--- config.mk ---
export PLATFORM = asap7
export DESIGN_NAME = count_burst_sequencer
export DESIGN_NICKNAME = d
export VERILOG_FILES = /design/src/rtl/count_burst_sequencer.sv
export SDC_FILE = /design/constraint.sdc
export NUM_CORES = 1
export LEC_CHECK = 0
export ABC_AREA = 1
export BUFFER_PORTS_ARGS = -buffer_cell BUFx2_ASAP7_75t_R
export CAP_MARGIN = 40
export CORE_MARGIN = 0.5
export CORE_UTILIZATION = 40
export CORNER = TC
export DETAILED_ROUTE_END_ITERATION = 6
export GPL_ROUTABILITY_DRIVEN = 0
export MAX_ROUTING_LAYER = M5
export PLACE_DENSITY = 0.76
export SLEW_MARGIN = 30
export SYNTH_ARGS = -nofsm -noshare
export SYNTH_HDL_FRONTEND = slang
export SYNTH_SLANG_ARGS = --single-unit
--- constraint.sdc ---
# times in ps, capacitances in fF
create_clock -name clk -period 267 [get_ports clk]
set_input_delay 26.7 -clock clk [delete_from_list [all_inputs] [get_ports clk]]
set_output_delay 26.7 -clock clk [all_outputs]
set_load 10 [all_outputs]
--- src/rtl/count_burst_sequencer.sv ---
// Burst sequencer driving an external loadable up/down counter; keeps a cycle-exact
// shadow of the counter value and tracks the count steps still to issue.
module count_burst_sequencer #(
    parameter int unsigned DATA_WIDTH = 10,
    parameter int unsigned LEN_WIDTH  = 10
) (
    input  logic                  clk,
    input  logic                  RST_n,
    input  logic                  start,
    input  logic [DATA_WIDTH-1:0] base,
    input  logic [LEN_WIDTH-1:0]  len,
    input  logic                  dir,
    input  logic                  fill,
    input  logic                  stall,
    input  logic                  abort,
    output logic                  SET,
    output logic                  LD_n,
    output logic                  CNT_n,
    output logic                  UP_n,
    output logic [DATA_WIDTH-1:0] D,
    output logic [DATA_WIDTH-1:0] shadow,
    output logic [LEN_WIDTH-1:0]  remaining,
    output logic                  busy,
    output logic                  done
);

    typedef enum logic [1:0] {
        IDLE = 2'd0,
        LOAD = 2'd1,
        RUN  = 2'd2,
        DONE = 2'd3
    } state_e;

    state_e                state_q, state_d;
    logic [DATA_WIDTH-1:0] base_q, base_d;
    logic [DATA_WIDTH-1:0] shadow_q, shadow_d;
    logic [LEN_WIDTH-1:0]  len_q, len_d;
    logic [LEN_WIDTH-1:0]  rem_q, rem_d;
    logic                  dir_q, dir_d;
    logic                  fill_q, fill_d;

    // State, capture and shadow registers
    always_ff @(posedge clk or negedge RST_n) begin
        if (!RST_n) begin
            state_q  <= IDLE;
            base_q   <= '0;
            shadow_q <= '0;
            len_q    <= '0;
            rem_q    <= '0;
            dir_q    <= 1'b0;
            fill_q   <= 1'b0;
        end else begin
            state_q  <= state_d;
            base_q   <= base_d;
            shadow_q <= shadow_d;
            len_q    <= len_d;
            rem_q    <= rem_d;
            dir_q    <= dir_d;
            fill_q   <= fill_d;
        end
    end

    // Next state and counter strobes; strobes are combinational so the external
    // counter and the shadow move on the same edge.
    always_comb begin
        state_d  = state_q;
        base_d   = base_q;
        shadow_d = shadow_q;
        len_d    = len_q;
        rem_d    = rem_q;
        dir_d    = dir_q;
        fill_d   = fill_q;
        SET      = 1'b0;
        LD_n     = 1'b1;
        CNT_n    = 1'b1;

        unique case (state_q)
            IDLE: begin
                if (start) begin
                    base_d  = base;
                    len_d   = len;
                    dir_d   = dir;
                    fill_d  = fill;
                    state_d = (len != '0) ? LOAD : DONE;
                end
            end
            LOAD: begin
                if (abort) begin
                    state_d = IDLE;
                end else begin
                    if (fill_q) begin
                        SET      = 1'b1;
                        shadow_d = '1;
                    end else begin
                        LD_n     = 1'b0;
                        shadow_d = base_q;
                    end
                    rem_d   = len_q;
                    state_d = RUN;
                end
            end
            RUN: begin
                if (abort) begin
                    state_d = IDLE;
                end else if (!stall) begin
                    CNT_n    = 1'b0;
                    shadow_d = dir_q ? shadow_q - DATA_WIDTH'(1) : shadow_q + DATA_WIDTH'(1);
                    rem_d    = rem_q - LEN_WIDTH'(1);
                    if (rem_q == LEN_WIDTH'(1)) begin
                        state_d = DONE;
                    end
                end
            end
            DONE: begin
                state_d = IDLE;
            end
            default: begin
                state_d = IDLE;
            end
        endcase
    end

    assign UP_n      = dir_q;
    assign D         = base_q;
    assign shadow    = shadow_q;
    assign remaining = rem_q;
    assign busy      = (state_q == LOAD) || (state_q == RUN);
    assign done      = (state_q == DONE);

endmodule
# Word-level counts from Yosys, hierarchy flattened
# Index checks and enable logic that the tools add are counted.
word_totals:
  register_bits: 44
  input_bits: 27
  elab_cells: 52
op_classes:
  n_mux: 25
  addsub: 3
  eq_ne: 10
  n_reduce_logical: 7
ops:
  columns: ["operator", "n"]
  rows:
  - ["10-bit two-way mux", 8]
  - ["10-bit case mux with 2 select lines", 2]
  - ["10-bit by 1-bit subtractor with 10-bit output (second input constant)", 2]
  - ["2-bit two-way mux", 6]
  - ["10-bit by 1-bit adder with 10-bit output (second input constant)", 1]
  - ["10-bit by 1-bit equality test with 1-bit output (second input constant)", 1]
  - ["10-bit nonzero test", 1]
  - ["1-bit two-way mux", 8]
  - ["2-bit != test (second input constant)", 4]
  - ["2-bit case mux with 4 select lines", 1]
  - ["3-bit != test (second input constant)", 2]
  - ["2-bit equality test (second input constant)", 2]
  - ["4-bit AND reduction", 1]
  - ["3-bit AND reduction", 1]
  - ["2-bit by 1-bit equality test with 1-bit output (second input constant)", 1]
  - ["2-bit logical NOT", 1]
  - ["2-bit AND reduction", 1]
  - ["2-bit nonzero test", 1]
  - ["1-bit logical OR", 1]

# Longest topological paths before layout
# Gate-level depths: netlist (run 1).
depth:
  word_depth: 5
  depth_mapped: 9
  mapped_depth_nobuf: 9

# Least setup slack after synthesis (run 1)
# No wires, ideal clock.
synth_path:
  path_kind: "register to register"
  from: "reg shadow_q[0] (netlist: shadow[0])"
  to: "reg shadow_q[4] (netlist: shadow[4])"
  stages_incl_launch_ff: 10
  required_ps: 238.8
  setup_slack_ps: -50.1
  path_buffers: 0
  arrival_time_ps: 288.9
  setup_time_ps: 28.2
  path_cell_list: "DFFASRHQNx1 > INVx1 > FAx1 > INVx1 > NAND2x1 > OAI21x1 > XOR2x2 > NAND2x1 > AO21x1 > OAI21x1"
synth_via:
  elab_chain_cells: 5
  elab_cells_between_ends: 6
synth_rtl:
  columns: ["item", "line_no", "rtl"]
  rows:
  - ["start, declared", "36", "logic [DATA_WIDTH-1:0] shadow_q, shadow_d;"]
  - ["start signal, assigned", "55", "shadow_q <= shadow_d;"]
  - ["10-bit by 1-bit adder with 10-bit output / 10-bit by 1-bit subtractor with 10-bit output (equally long branches)", "107", "shadow_d = dir_q ? shadow_q - DATA_WIDTH'(1) : shadow_q + DATA_WIDTH'(1);"]
  - ["10-bit two-way mux (*)", "107", null]
  - ["10-bit two-way mux (*)", "105", "end else if (!stall) begin"]
  - ["10-bit two-way mux (*)", "103", "if (abort) begin"]
  - ["10-bit case mux with 2 select lines (*)", "77", "unique case (state_q)"]
# Mark *: on every way between the ends. The rest lies on a longest branch, timed or not. The select of a mux whose other input is x is not followed.
# A chain may end at the register's enable or synchronous reset.

# Worst setup path in the final report (run 1)
layout_path:
  from: "reg dir_q (netlist: UP_n)"
  to: "reg shadow_q[9] (netlist: shadow[9])"
layout_via:
  elab_chain_cells: 4
layout_rtl:
  columns: ["item", "line_no", "rtl"]
  rows:
  - ["start, declared", "39", "logic dir_q, dir_d;"]
  - ["start signal, assigned", "58", "dir_q <= dir_d;"]
  - ["10-bit two-way mux", "107", null]
  - ["10-bit two-way mux", "105", null]
  - ["10-bit two-way mux", "103", null]
  - ["10-bit case mux with 2 select lines", "77", null]
# Every way passes these cells. The select of a mux whose other input is x is not followed.

==> reports/results.ini, run 1 <==
[status]
status=finished with violations
violations=negative hold slack, negative setup slack

[flow_run]
drv_cap=0

[clock_network]
cts_buffers=5
ctsHtreeMaxLevel=2
clockBufferDepth=2
cts.sink_count=44
root_buffer=BUFx2
insertion_delay_ps=58
clk_pin_slew_ps=44
cts_tree=done

[final_layout]
multi_input_area_um2=22.3
syn2layout_area_growth_pct=35.7
fin_cells=574
num_antenna_cells=0
drive_gt1_share_pct=41.4
layout.nets=527
fin_util_pct=56.4
nFillCells=514
register_area_um2=16.7

[die]
die_w_um=11.3
ios=63
start_util_pct=41.5
fp.dieH_um=11.3
dieArea_um2=127
core_area_um2=102
fp-row-count=37

[routing]
wl_um=875
route.vias.total=3455
viasPerCell=6.02
wl_m4_um=75
first_pass_iters=3
routedLengthm2_um=321
antenna_left=0
avgRoutedWirePerCell_um=1.52
m3_length_um=444
drcViolationCount=0
drtIter0Drc=62

[power]
p_per_area_mw_per_mm2=32900
irDropWorstVdd_uv=11100
p_int_mw=0.898
clockPowerShare_pct=5.6
seqPwrFrac_pct=22.6
switchingPower_mw=0.992
power_leakage_nw=40.1
p_sw_share_pct=52.5
p_comb_share_pct=71.8
p_total_mw=1.89

[worst_setup_path]
crit_arrival_ps=325
r2r_slack_ps=-12
crit_buf_inv=3
cp_max_fo=8
max_stage_delay_ps=73
crit_chain=BUFx3, XOR2x2, INVx1, NOR2x1, NAND2x1, INVx1, OAI21x1, AOI21x1, OAI21x1, AOI21x1
cp_slowest_cell=DFFASRHQNx1
cp.required_ps=313
cp-end-kind=flip-flop
critPathLaunchType=flip-flop
crit_family=flip-flops
criticalPathCategory=reg2reg

[sta]
final.setup_skew_ps=7.24
setup_slack_ps=-11.8
rsz0062_at_grt=yes
finalCritPeriodShare_pct=104
slew_headroom_pct=37.2
hold_violations=7
clock.fmax_mhz=3590
whs_ps=-3.10
slew_viol_final=0
worst_pin_slew_ps=201
report.final.setup_viol=5
layout_min_cycle_time_ps=279

[yosys]
avgSynthCellArea_um2=0.130
synthCells=326
yosysWarnings=1
yosys.cell_types.count=32
ys_ff_latch=44
ys_seq_area_share_pct=39.4
syn_area_um2=42.4
synth_top_area_cell=DFFASRHQNx1
synthDominantCellAreaShare_pct=39.4
synth_area_leaders=DFFASRHQNx1, AO21x1, NOR2x1

[grt]
grt_util_all_layers_pct=11.3
grt_max_degree=45
grt_pass1_wl_um=1420
grt.m4_usage_pct=1.75
grt.m3_usage_pct=18.2
grt_pass1_vias=3231
grt_remaining_overflow=0
grt_busiest_layer=M2
use_m2_pct=19.8

[place]
numPortBuffers=62
post-place-cells=515
post-dp-hpwl_um=664
place_ws_ps=-11.8

[min_path]
min_path_type=in2async

[cell families after synthesis]
group                      synth area share [%]
other                                     0.103
buffers and inverters                      9.26
DFF                                        39.4
AOI/OAI and AO/OA                          25.7
adders and majority gates                 0.482
xor gates and xnor gates                   4.92
and+or+nand+nor                            20.1
[Yosys cell counts, drive strengths merged]
cell type and n:
INV 56, AO21 44, AND4 2, OR2 1, DFFASRHQN 44, AO22 4, AOI21 18, NAND3 1
AND2 7, BUF 15, NAND2 23, XOR2 8, TIEHI 1, FA 1, OR3 3, OR4 5
NOR3 1, AOI22 3, AOI221 2, OAI21 19, AO32 1, OA21 12, AND3 8, XNOR2 5
AND5 1, NOR2 41
[metrics by stage]
stage | instance area, um2 | TNS, ps | hold WS [ps]
after floorplan | 44.9 | -133 | 5.54
after global placement | 52.4 | -8.34 | 51.5
after detailed placement | 52.4 | -30.7 | 51.8
after CTS | 56.6 | -45.0 | 0.152
after global routing | 57.5 | -127 | -0.316
final | 57.5 | -43.5 | -3.10
[timing repair]
item                       CTS  global route
pin swaps                    1             8
hold endpoints to repair    24             2
hold buffers                42             2
gates cloned                 0             0
resized for setup            7             6
setup buffers                3             4
setup endpoints to repair    7            11
[layer usage]
layer / vias up / part of all wire [%]
M1: 1350 / -
M2: 1848 / 37
M3: 210 / 51
M4: 47 / 8.6
M5: 0 / 3.8
M6: 0 / 0
M7: - / 0
[sequential cells by signal, indices dropped and copies added (netlist names)]
name	count
len_q	10
shadow	10
D	10
state_q	2
remaining	10
UP_n	1
fill_q	1
[layout make-up]
| cell class | instances | share of cell area [%] |
|---|---|---|
| Inverter | 56 | 4.79 |
| Clock buffer | 6 | 0.989 |
| Tie cell | 44 | 3.35 |
| Sequential cell | 44 | 29.0 |
| Timing Repair Buffer | 138 | 19.1 |
| Multi-Input combinational cell | 210 | 38.7 |
| Tap cell | 74 | 3.75 |
| Clock inverter | 2 | 0.279 |
[layout by cell type, fill, tap and decap left out, drive strengths merged, types with 3 or more instances in the layout]
| cell | count |
|---|---|
| BUF | 144 |
| INV | 58 |
| DFFASRHQN | 44 |
| TIEHI | 44 |
| AO21 | 44 |
| NOR2 | 41 |
| NAND2 | 23 |
| OAI21 | 19 |
| AOI21 | 18 |
| OA21 | 12 |
| XOR2 | 8 |
| AND3 | 8 |
| AND2 | 7 |
| OR4 | 5 |
| XNOR2 | 5 |
| AO22 | 4 |
| AOI22 | 3 |
| OR3 | 3 |
[power groups by stage]
| stage | Clock (mW) | Combinational [mW] | Sequential (mW) |
|---|---|---|---|
| 3_5_place_dp | 0 | 1.30 | 0.436 |
| 6_report | 0.106 | 1.36 | 0.427 |
| 4_1_cts | 0.106 | 1.33 | 0.427 |
| 3_3_place_gp | 0 | 1.29 | 0.436 |
| 5_1_grt | 0.112 | 1.41 | 0.434 |
| 2_1_floorplan | 0 | 1.09 | 0.425 |
[worst paths after layout]
| kind | from | end | cells after the start |
|---|---|---|---|
| min in group clk | len[6] | len_q[6]$_DFFE_PN0P_ | 3 |
| hold reg to reg | remaining[2]$_DFFE_PN0P_ | remaining[2]$_DFFE_PN0P_ | 1 |
| max in group asynchronous | RST_n | D[3]$_DFFE_PN0P_ | 1 |
| setup / recovery | UP_n$_DFFE_PN0P_ | shadow[9]$_DFFE_PN0P_ | 10 |
| hold / removal | RST_n | remaining[1]$_DFFE_PN0P_ | 1 |
| setup reg to reg | UP_n$_DFFE_PN0P_ | shadow[9]$_DFFE_PN0P_ | 10 |
No activity file was read; power rests on OpenSTA's default activity.
==> inputs of run 2 (changes only) <==
Settings changed: ABC_AREA 1 to not set, PLACE_DENSITY 0.76 to 0.77.
==> reports/results.ini, run 2 <==
[status]
status=finished with violations  ; unchanged
violations=negative setup slack  ; was negative hold slack, negative setup slack

[final_layout]
fin_cells=544  ; was 574
drive_gt1_share_pct=40.5  ; was 41.4%
num_antenna_cells=0  ; unchanged
layout_commonest_cell=BUFx2  ; unchanged
syn2layout_area_growth_pct=37.1  ; was 35.7%
layout_common_cells=BUFx2, DFFASRHQNx1, TIEHIx1, AO21x1  ; was BUFx2, DFFASRHQNx1, TIEHIx1, AO21x1, INVx1
layout.nets=500  ; was 527

[routing]
drcViolationCount=0  ; unchanged
avgRoutedWirePerCell_um=1.65  ; was 1.52 um
antenna_left=0  ; unchanged
first_pass_iters=4  ; was 3
drtIter0Drc=113  ; was 62
route.vias.total=3471  ; was 3455
wl_um=898  ; was 875 um
viasPerCell=6.38  ; was 6.02

[die]
dieArea_um2=121  ; was 127 um2
fp-row-count=36  ; was 37
ios=63  ; unchanged
fp.dieH_um=11.0  ; was 11.3 um
die_w_um=11.0  ; was 11.3 um
core_area_um2=96.6  ; was 102 um2
start_util_pct=41.5  ; about the same

[place]
numPortBuffers=62  ; unchanged
post-place-cells=484  ; was 515
post-dp-hpwl_um=662  ; was 664 um
place_ws_ps=-21.5  ; was -11.8 ps

[worst_setup_path]
r2r_end=shadow[6]$_DFFE_PN0P_  ; was shadow[9]$_DFFE_PN0P_
rr_startpoint=shadow[0]$_DFFE_PN0P_  ; was UP_n$_DFFE_PN0P_
r2r_slack_ps=-19  ; was -12 ps
cp_slowest_cell=DFFASRHQNx1  ; unchanged
criticalPathCategory=reg2reg  ; unchanged
max_stage_delay_ps=82  ; was 73 ps
crit_family=flip-flops  ; unchanged
cpMostUsedCell=OA21x2
cp-end-kind=flip-flop  ; unchanged
crit_buf_inv=2  ; was 3
crit_arrival_ps=328  ; was 325 ps
crit_chain=INVx5, FAx1, BUFx3, OR4x1, AO21x1, OA21x2, XNOR2x2, OA21x2  ; was BUFx3, XOR2x2, INVx1, NOR2x1, NAND2x1, INVx1, OAI21x1, AOI21x1, OAI21x1, AOI21x1
critPathLaunchType=flip-flop  ; unchanged
ff2ff_path_depth=8  ; was 10
cp_max_fo=4  ; was 8
cp.required_ps=309  ; was 313 ps

[flow_run]
drv_cap=0  ; unchanged

[power]
p_per_area_mw_per_mm2=21700  ; was 32900 mW/mm2
irDropWorstVdd_uv=6600  ; was 11100 uV
power_leakage_nw=39.5  ; was 40.1 nW
p_total_mw=1.19  ; was 1.89 mW

[yosys]
ys_ff_latch=44  ; unchanged
ys_seq_area_share_pct=41.6  ; was 39.4%
yosysWarnings=1  ; unchanged
synth_ff_type=DFFASRHQNx1  ; unchanged
synthCells=300  ; was 326
yosysMostFrequentCell=DFFASRHQNx1  ; was INVx1
synth_top_area_cell=DFFASRHQNx1  ; unchanged
synthDominantCellAreaShare_pct=41.6  ; was 39.4%
yosys-top-cells-count=DFFASRHQNx1, INVx1, AO21x1  ; was INVx1, AO21x1, DFFASRHQNx1
yosys.cell_types.count=34  ; was 32
syn_area_um2=40.1  ; was 42.4 um2
synth_area_leaders=DFFASRHQNx1, AO21x1, NOR2x1  ; unchanged
avgSynthCellArea_um2=0.134  ; was 0.130 um2
async_flop_share_pct=100  ; unchanged

[clock_network]
clockBufferDepth=2  ; unchanged
cts.sink_count=44  ; unchanged
clk_pin_slew_ps=42  ; was 44 ps
cts_buffers=5  ; unchanged
insertion_delay_ps=56  ; was 58 ps
cts_tree=done  ; unchanged
ctsHtreeMaxLevel=2  ; unchanged
root_buffer=BUFx2  ; unchanged

[sta]
final.setup_skew_ps=6.31  ; was 7.24 ps
layout_min_cycle_time_ps=286  ; was 279 ps
clock.fmax_mhz=3490  ; was 3590 MHz
whs_ps=1.17  ; was -3.10 ps
hold_violations=0  ; was 7
finalCritPeriodShare_pct=107  ; was 104%
worst_pin_slew_ps=197  ; was 201 ps
slew_headroom_pct=38.5  ; was 37.2%
report.final.setup_viol=5  ; unchanged
slew_viol_final=0  ; unchanged
timing.setup.tns_ps=-46.1  ; was -43.5 ps
setup_slack_ps=-19.2  ; was -11.8 ps
rsz0062_at_grt=yes  ; unchanged

[grt]
grt_max_degree=45  ; unchanged
grt_remaining_overflow=0  ; unchanged
grt_util_all_layers_pct=11.8  ; was 11.3%
grt_pass1_vias=3246  ; was 3231
grt_pass1_wl_um=1450  ; was 1420 um

[min_path]
min_path_type=in2async  ; unchanged

run 2: cell count changes after synthesis, sizes merged, moves of 7 or more:
cell	before	now
BUF	15	24
AOI21	18	9
NAND2	23	11
OAI21	19	6
AND3	8	18
INV	56	43
NOR2	41	24
AND4	2	9
run 2: worst reg2reg max path: stages (launching register included):
cell,delay (ps)
DFFASRHQNx1,82
INVx5,14
FAx1,30
BUFx3,30
OR4x1,32
AO21x1,21
OA21x2,18
XNOR2x2,28
OA21x2,20
run 2: worst max-delay path by stage:
stage / startpoint / depth (start not counted) / to
after CTS: shadow[0]$_DFFE_PN0P_ / 8 / shadow[6]$_DFFE_PN0P_
after detailed placement: shadow[0]$_DFFE_PN0P_ / 8 / shadow[6]$_DFFE_PN0P_
after global placement: shadow[0]$_DFFE_PN0P_ / 8 / shadow[6]$_DFFE_PN0P_
after floorplan: UP_n$_DFFE_PN0P_ / 7 / shadow[4]$_DFFE_PN0P_
after global routing: shadow[0]$_DFFE_PN0P_ / 8 / shadow[6]$_DFFE_PN0P_
final: shadow[0]$_DFFE_PN0P_ / 8 / shadow[6]$_DFFE_PN0P_
run 2: cell families after synthesis:
logic type      count (synthesis)  synth area share, %
xor+xnor                        6                 2.40
other cells                     1                0.109
buf+inv                        67                 9.82
simple gates                   91                 21.2
compound gates                 90                 24.4
flops                          44                 41.6
fa+ha+maj                       1                0.509
run 2: area by class of cell:
cell class	instances	area [um2]
Clock buffer	6	0.569
Inverter	43	2.06
Tie cell	44	1.92
Sequential cell	44	16.7
Clock inverter	1	0.0875
Timing Repair Buffer	146	11.9
Multi-Input combinational cell	188	19.6
Tap cell	72	2.10
Fill cell	529	41.6
run 2: layer usage:
layer	track usage, %	share of wire [%]	vias up	routed length [um]
M5	2.98	3.9	0	35
M4	1.36	7.6	50	68
M3	19.2	52	238	464
M6	-	0	0	0
M1	-	-	1327	-
M2	20.8	37	1856	330
M7	-	0	-	0
run 2: repair_timing:
| item | CTS | global route |
|---|---|---|
| hold buffers | 37 | 6 |
| gates resized for setup | 8 | 11 |
| endpoints found under the setup margin | 10 | 13 |
| setup buffers | 5 | 6 |
| pin swaps | 12 | 2 |
| endpoints found under the hold margin | 22 | 6 |
run 2: power by group:
part | leakage (nW) | switching (mW) | internal [mW] | total (mW)
Clock | 0.750 | 0.0654 | 0.0368 | 0.102
Sequential | 7.70 | 0.0671 | 0.271 | 0.338
Combinational | 31.0 | 0.459 | 0.295 | 0.753
Total | 39.5 | 0.591 | 0.603 | 1.19
run 2: through the flow:
stage          utilization, %  area, um2
2_1_floorplan               -       42.1
3_3_place_gp             51.4       49.6
3_5_place_dp             51.4       49.6
4_1_cts                  55.4       53.5
5_1_grt                  56.9       55.0
6_report                 56.9       55.0
